`src/rtl/store_write_buffer_pkg.sv`:
```
// Shared constants for the store write buffer: drain FSM state encodings and
// default geometry.
package store_write_buffer_pkg;

  localparam int SWB_DEPTH  = 4;
  localparam int SWB_ADDR_W = 32;
  localparam int SWB_DATA_W = 32;

  localparam logic [0:0] ST_IDLE = 1'b0;
  localparam logic [0:0] ST_REQ  = 1'b1;

endpackage

```
`src/rtl/store_write_buffer_fifo.sv`:
```
// swb_fifo: in-order store storage with head/tail pointers and an occupancy count.
// With STORE_WRITE_BUFFER_FWD_EN the raw entries and head pointer are exported.
module swb_fifo
  import store_write_buffer_pkg::*;
#(
  parameter int DEPTH  = SWB_DEPTH,
  parameter int ADDR_W = SWB_ADDR_W,
  parameter int DATA_W = SWB_DATA_W,
  localparam int PTR_W = $clog2(DEPTH),
  localparam int CNT_W = PTR_W + 1
) (
  input  logic                           clk,
  input  logic                           rst_n,
  input  logic                           push,
  input  logic [ADDR_W-1:0]              push_addr,
  input  logic [DATA_W-1:0]              push_data,
  input  logic                           pop,
`ifdef STORE_WRITE_BUFFER_FWD_EN
  output logic [DEPTH-1:0][ADDR_W-1:0]   ent_addr,
  output logic [DEPTH-1:0][DATA_W-1:0]   ent_data,
  output logic [PTR_W-1:0]               ent_head,
`endif
  output logic [CNT_W-1:0]               count,
  output logic [CNT_W-1:0]               count_next,
  output logic [ADDR_W-1:0]              head_addr,
  output logic [DATA_W-1:0]              head_data
);

  localparam logic [PTR_W-1:0] PTR_ONE = PTR_W'(1);
  localparam logic [CNT_W-1:0] CNT_ONE = CNT_W'(1);
  localparam logic [CNT_W-1:0] DEPTH_C = CNT_W'(DEPTH);

  logic [PTR_W-1:0]             head_q, head_d, tail_q, tail_d;
  logic [CNT_W-1:0]             count_q, count_d;
  logic [DEPTH-1:0][ADDR_W-1:0] addr_mem_q, addr_mem_d;
  logic [DEPTH-1:0][DATA_W-1:0] data_mem_q, data_mem_d;
  logic                         full_s, empty_s, push_ok_s, pop_ok_s;

  assign full_s  = (count_q == DEPTH_C);
  assign empty_s = (count_q == {CNT_W{1'b0}});

  // Next-state for pointers, count and storage; refuses overflow/underflow.
  always_comb begin
    push_ok_s  = push & ~full_s;
    pop_ok_s   = pop & ~empty_s;
    addr_mem_d = addr_mem_q;
    data_mem_d = data_mem_q;
    if (push_ok_s) begin
      addr_mem_d[tail_q] = push_addr;
      data_mem_d[tail_q] = push_data;
      tail_d             = tail_q + PTR_ONE;
    end else begin
      tail_d = tail_q;
    end
    if (pop_ok_s) begin
      head_d = head_q + PTR_ONE;
    end else begin
      head_d = head_q;
    end
    case ({push_ok_s, pop_ok_s})
      2'b10:   count_d = count_q + CNT_ONE;
      2'b01:   count_d = count_q - CNT_ONE;
      default: count_d = count_q;
    endcase
  end

  // FIFO state registers with synchronous active-low reset.
  always_ff @(posedge clk) begin
    if (!rst_n) begin
      head_q     <= {PTR_W{1'b0}};
      tail_q     <= {PTR_W{1'b0}};
      count_q    <= {CNT_W{1'b0}};
      addr_mem_q <= {(DEPTH*ADDR_W){1'b0}};
      data_mem_q <= {(DEPTH*DATA_W){1'b0}};
    end else begin
      head_q     <= head_d;
      tail_q     <= tail_d;
      count_q    <= count_d;
      addr_mem_q <= addr_mem_d;
      data_mem_q <= data_mem_d;
    end
  end

  assign count      = count_q;
  assign count_next = count_d;
  assign head_addr  = addr_mem_q[head_q];
  assign head_data  = data_mem_q[head_q];
`ifdef STORE_WRITE_BUFFER_FWD_EN
  assign ent_addr   = addr_mem_q;
  assign ent_data   = data_mem_q;
  assign ent_head   = head_q;
`endif

endmodule

```
`src/rtl/store_write_buffer.sv`:
```
// Store write buffer: accepts committed stores and drains them in order to memory.
// Optional store-to-load forwarding is enabled by defining STORE_WRITE_BUFFER_FWD_EN.
module store_write_buffer
  import store_write_buffer_pkg::*;
#(
  parameter int DEPTH  = SWB_DEPTH,
  parameter int ADDR_W = SWB_ADDR_W,
  parameter int DATA_W = SWB_DATA_W
) (
  input  logic              clk,
  input  logic              rst_n,
  input  logic              cacheWriteEnable,
  input  logic [ADDR_W-1:0] cacheWriteAddr,
  input  logic [DATA_W-1:0] cacheWriteData,
  output logic              cacheWriteDone,
  output logic              memWriteReq,
  output logic [ADDR_W-1:0] memWriteAddr,
  output logic [DATA_W-1:0] memWriteData,
  input  logic              memWriteAck,
`ifdef STORE_WRITE_BUFFER_FWD_EN
  input  logic [ADDR_W-1:0] loadQueryAddr,
  output logic              loadQueryHit,
  output logic [DATA_W-1:0] loadQueryData,
`endif
  output logic              bufferEmpty
);

  localparam int CNT_W = $clog2(DEPTH) + 1;
  localparam logic [CNT_W-1:0] DEPTH_C = CNT_W'(DEPTH);

  logic [0:0]        state_q, state_d;
  logic              req_q, req_d, done_q, done_d, empty_q, empty_d;
  logic [ADDR_W-1:0] addr_q, addr_d, head_addr_s;
  logic [DATA_W-1:0] data_q, data_d, head_data_s;
  logic [CNT_W-1:0]  count_s, count_next_s;
  logic              push_s, pop_s;

`ifdef STORE_WRITE_BUFFER_FWD_EN
  localparam int PTR_W = $clog2(DEPTH);
  logic [DEPTH-1:0][ADDR_W-1:0] ent_addr_s;
  logic [DEPTH-1:0][DATA_W-1:0] ent_data_s;
  logic [PTR_W-1:0]             ent_head_s;
`endif

  swb_fifo #(.DEPTH(DEPTH), .ADDR_W(ADDR_W), .DATA_W(DATA_W)) u_fifo (
    .clk        (clk),
    .rst_n      (rst_n),
    .push       (push_s),
    .push_addr  (cacheWriteAddr),
    .push_data  (cacheWriteData),
    .pop        (pop_s),
`ifdef STORE_WRITE_BUFFER_FWD_EN
    .ent_addr   (ent_addr_s),
    .ent_data   (ent_data_s),
    .ent_head   (ent_head_s),
`endif
    .count      (count_s),
    .count_next (count_next_s),
    .head_addr  (head_addr_s),
    .head_data  (head_data_s)
  );

  // Drain FSM and next values of the registered status outputs.
  always_comb begin
    push_s  = cacheWriteEnable & done_q;
    pop_s   = (state_q == ST_REQ) & memWriteAck;
    addr_d  = addr_q;
    data_d  = data_q;
    case (state_q)
      ST_IDLE: begin
        // Address/data are captured once here so later pushes cannot disturb them.
        if (count_s != {CNT_W{1'b0}}) begin
          state_d = ST_REQ;
          req_d   = 1'b1;
          addr_d  = head_addr_s;
          data_d  = head_data_s;
        end else begin
          state_d = ST_IDLE;
          req_d   = 1'b0;
        end
      end
      ST_REQ: begin
        if (memWriteAck) begin
          state_d = ST_IDLE;
          req_d   = 1'b0;
        end else begin
          state_d = ST_REQ;
          req_d   = 1'b1;
        end
      end
      default: begin
        state_d = ST_IDLE;
        req_d   = 1'b0;
      end
    endcase
    done_d  = (count_next_s < DEPTH_C);
    empty_d = (count_next_s == {CNT_W{1'b0}}) && (state_d == ST_IDLE);
  end

  // Registered FSM state and outputs with synchronous active-low reset.
  always_ff @(posedge clk) begin
    if (!rst_n) begin
      state_q <= ST_IDLE;
      req_q   <= 1'b0;
      addr_q  <= {ADDR_W{1'b0}};
      data_q  <= {DATA_W{1'b0}};
      done_q  <= 1'b1;
      empty_q <= 1'b1;
    end else begin
      state_q <= state_d;
      req_q   <= req_d;
      addr_q  <= addr_d;
      data_q  <= data_d;
      done_q  <= done_d;
      empty_q <= empty_d;
    end
  end

  assign cacheWriteDone = done_q;
  assign memWriteReq    = req_q;
  assign memWriteAddr   = addr_q;
  assign memWriteData   = data_q;
  assign bufferEmpty    = empty_q;

`ifdef STORE_WRITE_BUFFER_FWD_EN
  logic [PTR_W-1:0] fwd_idx_s;

  // Oldest-to-youngest scan so the youngest matching entry wins.
  always_comb begin
    loadQueryHit  = 1'b0;
    loadQueryData = {DATA_W{1'b0}};
    fwd_idx_s     = ent_head_s;
    for (int i = 0; i < DEPTH; i++) begin
      fwd_idx_s = ent_head_s + PTR_W'(i);
      if ((CNT_W'(i) < count_s) && (ent_addr_s[fwd_idx_s] == loadQueryAddr)) begin
        loadQueryHit  = 1'b1;
        loadQueryData = ent_data_s[fwd_idx_s];
      end else begin
        loadQueryHit  = loadQueryHit;
        loadQueryData = loadQueryData;
      end
    end
  end
`endif

endmodule

```
`config.mk`:
```
export PLATFORM = ihp-sg13g2
export DESIGN_NAME = store_write_buffer
export DESIGN_NICKNAME = d
export VERILOG_FILES = /design/src/rtl/store_write_buffer_pkg.sv /design/src/rtl/store_write_buffer_fifo.sv /design/src/rtl/store_write_buffer.sv
export SDC_FILE = /design/constraint.sdc
export NUM_CORES = 1
export LEC_CHECK = 0
export BUFFER_PORTS_ARGS = -buffer_cell sg13g2_buf_2
export CORE_MARGIN = 20
export CORE_UTILIZATION = 61
export DETAILED_ROUTE_END_ITERATION = 7
export PLACE_DENSITY_LB_ADDON = 0.1
export SYNTH_ARGS = -nofsm -noshare
export SYNTH_HDL_FRONTEND = slang
export SYNTH_SLANG_ARGS = --single-unit
```
`constraint.sdc`:
```
create_clock -name clk -period 2.4 [get_ports clk]
set_clock_uncertainty 0.05 [all_clocks]
set_input_delay 0.36 -clock clk [delete_from_list [all_inputs] [get_ports clk]]
set_output_delay 0.36 -clock clk [all_outputs]
set_load 0.01 [all_outputs]
```
==> impl_metrics.ini <==
[job]
drv_cap = 0

[sta]
timing_hold_violations_final = 0
maxSlewViolCount = 0
period_minus_slack_ps = 1840
final.period_utilization = 0.768
setup_slack_ps = 558
pins_over_their_fanout_limit = 0
worstMarginPinSlew_ps = 477
max_slew_margin = 0.810
setup_tns_after_final_layout_ps = 0
max_clock_freq_mhz = 543
unrepaired_setup_endpoints_after_global_routing = false
hold-worst-slack_ps = 191
finalSetupViolCount = 0

[drt]
dr_vias_cell = 5.57
via_count = 10600
finalWirelength_mm = 50.9
dr.first_iter.drc_count = 478
wl_per_cell_um = 26.8
drc_errors = 0
ant_nets = 0
number_of_iterations_in_the_first_detailed_routing_pass = 4

[synth]
yosysSeqAreaShare = 0.547
synth_cells = 1328
yosys_most_used_dff = dfrbpq_1
post_synth.cell_area_avg_um2 = 22.3
synth.ff_latch_count = 330
synth_top_cells_by_area = dfrbpq_1 (55%), mux2_1 (12%), mux4_1 (8.2%), and2_1 (6.0%), a21oi_1 (4.0%)
yosysUniqueCellTypes = 34
yosysTopAreaCell = dfrbpq_1
synth.yosys.warnings = 1
yosys.area.top_type_share = 0.547
post_synth_instance_area_um2 = 29600

[power_and_ir_drop]
comb_power_share = 0.065
max-vdd-ir-drop_uv = 13400
power.share.switching = 0.159
power-per-cell-area_nw_per_um2 = 386
switching_power_mw = 2.15
internal-power_mw = 11.3
clock_power_share = 0.358
cellLeakagePower_nw = 1010
power.share.sequential = 0.576
design_power_mw = 13.5

[cts]
numClockSinks = 330
cts_tree = done
clock_slew_seen_by_the_registers_of_the_worst_setup_and_hold_paths_ps = 30
clk_latency_ps = 320
ctsResizeCount = 0
htree_num_levels = 3
root_buffer_cell = buf_8
setup_fix_buffers_added_after_clock_tree_synthesis = 0
cts_hold_buf = 0
number_of_buffers_created_by_cts = 51
cts_buffer_depth = 3

[layout]
antenna_cells = 0
share_of_cells_above_drive_strength_1 = 0.117
most-common-layout-cells = dfrbpq_1 (330), tiehi (330), and2_1 (195), mux2_1 (192), buf_1 (149)
design.final.nets = 1966
area.growth.synth_to_final_pct = 18.3
finish.utilization = 0.738

[placement]
portBuffers = 134
place_worst_setup_slack_ps = 496
finalWeightedCongestion = 0.534
place_hpwl_mm = 38.9

[critical_path]
cp-end-kind = register
worst-path-max-fanout = 8
critical_path_arrival_ps = 1980
worst_setup_path_start_kind = register
critical_path_class = register to register
required_time_at_the_worst_slack_endpoint_ps = 2540

[global_routing]
globalRoute.totalOverflow = 0
total_routing_resource_utilization_after_global_routing = 0.0979
grt_pass1_wl_mm = 79.8
grt_antenna_before_repair = 0
grt_max_degree = 9
via_count_of_the_first_global_routing_pass = 11700

[floorplan]
core_region_area_um2 = 47400
floorplan.rows = 57
floorplan.io_pins = 135
fp.dieH_um = 260
die-area_um2 = 67700
initial_utilization = 0.624
n_tap_cell = 0
die_width_um = 260

[worst_hold_path]
class_of_the_most_critical_hold_timing_path = input port to register

[outcome]
outcome = finished clean
-- metrics by stage --
step / cells / area [um^2]
after global routing: 1903 / 35000
after global placement: 1845 / 32500
after floorplan: 1657 / 32000
after CTS: 1903 / 35000
final: 1903 / 35000
after detailed placement: 1845 / 32500
-- cell usage after synthesis (all sizes together) (2+ instances only) --
cell type      n
nand4          2
and2         195
nand2b        67
buf          111
xnor2          3
nand3b         4
inv            2
dfrbpq       330
dlygate4sd2    2
nand3          6
nor2           7
a21o           3
a21oi        133
nor4           2
mux2         192
mux4          64
nand2        133
and3           2
o21ai         64
-- power groups by stage --
stage               logic, mW  registers, mW  clock network [mW]
global route            0.971           7.79                5.06
detailed placement      0.867           7.84                   0
CTS                     0.875           7.78                4.87
global placement        0.853           7.83                   0
floorplan               0.715           7.82                   0
finish                  0.880           7.78                4.84
-- critical path, stage by stage (launching register included) --
cell	delay (ps)
dfrbpq_1	210
buf_1	160
nor3_2	140
nor2_1	410
buf_1	320
buf_1	230
nand2_1	120
a21oi_1	80
-- layer usage --
metal | vias to the layer above | wire length [um] | track usage
Metal1 | 5735 | - | -
Metal2 | 4755 | 27400 | 0.240
Metal3 | 113 | 22800 | 0.160
Metal4 | 0 | 674 | 0.000446
Metal5 | - | 0 | 0
-- sequential cells by signal, indices dropped and copies added (netlist names) --
| signal | count |
|---|---|
| u_fifo.count | 3 |
| memWriteAddr | 32 |
| bufferEmpty | 1 |
| u_fifo.data_mem_q | 128 |
| memWriteReq | 1 |
| u_fifo.head_q | 2 |
| u_fifo.addr_mem_q | 128 |
| memWriteData | 32 |
| u_fifo.tail_q | 2 |
| cacheWriteDone | 1 |
-- final timing paths --
check	start	end	slack [ps]	cells after the start
setup / recovery	u_fifo.count[0]	memWriteData[8]	560	7
hold / removal	cacheWriteAddr[8]	u_fifo.addr_mem_q[8]	190	3
hold reg to reg	memWriteData[0]	memWriteData[0]	250	2
setup reg to reg	u_fifo.count[0]	memWriteData[8]	560	7
-- kinds of logic (layout without fill, tap and decap cells) --
| family | count (synthesis) | after routing | synth area share |
|---|---|---|---|
| muxes | 256 | 256 | 0.200 |
| and+or+nand+nor | 422 | 422 | 0.123 |
| AOI/OAI and AO/OA | 200 | 200 | 0.0625 |
| DFF | 330 | 330 | 0.547 |
| xor gates and xnor gates | 4 | 4 | 0.00196 |
| buffers and inverters | 115 | 361 | 0.0652 |
| other | 1 | 330 | 0.000245 |
-- final cells by class --
cell class | count | area (um^2)
clock buffers | 58 | 2430
inverters | 2 | 12.7
tie cells | 330 | 2400
fillers | 1965 | 12400
repair buffers | 301 | 2490
multi-input cells | 882 | 11500
flip-flops and latches | 330 | 16200
Power figures use the tool's default switching activity.
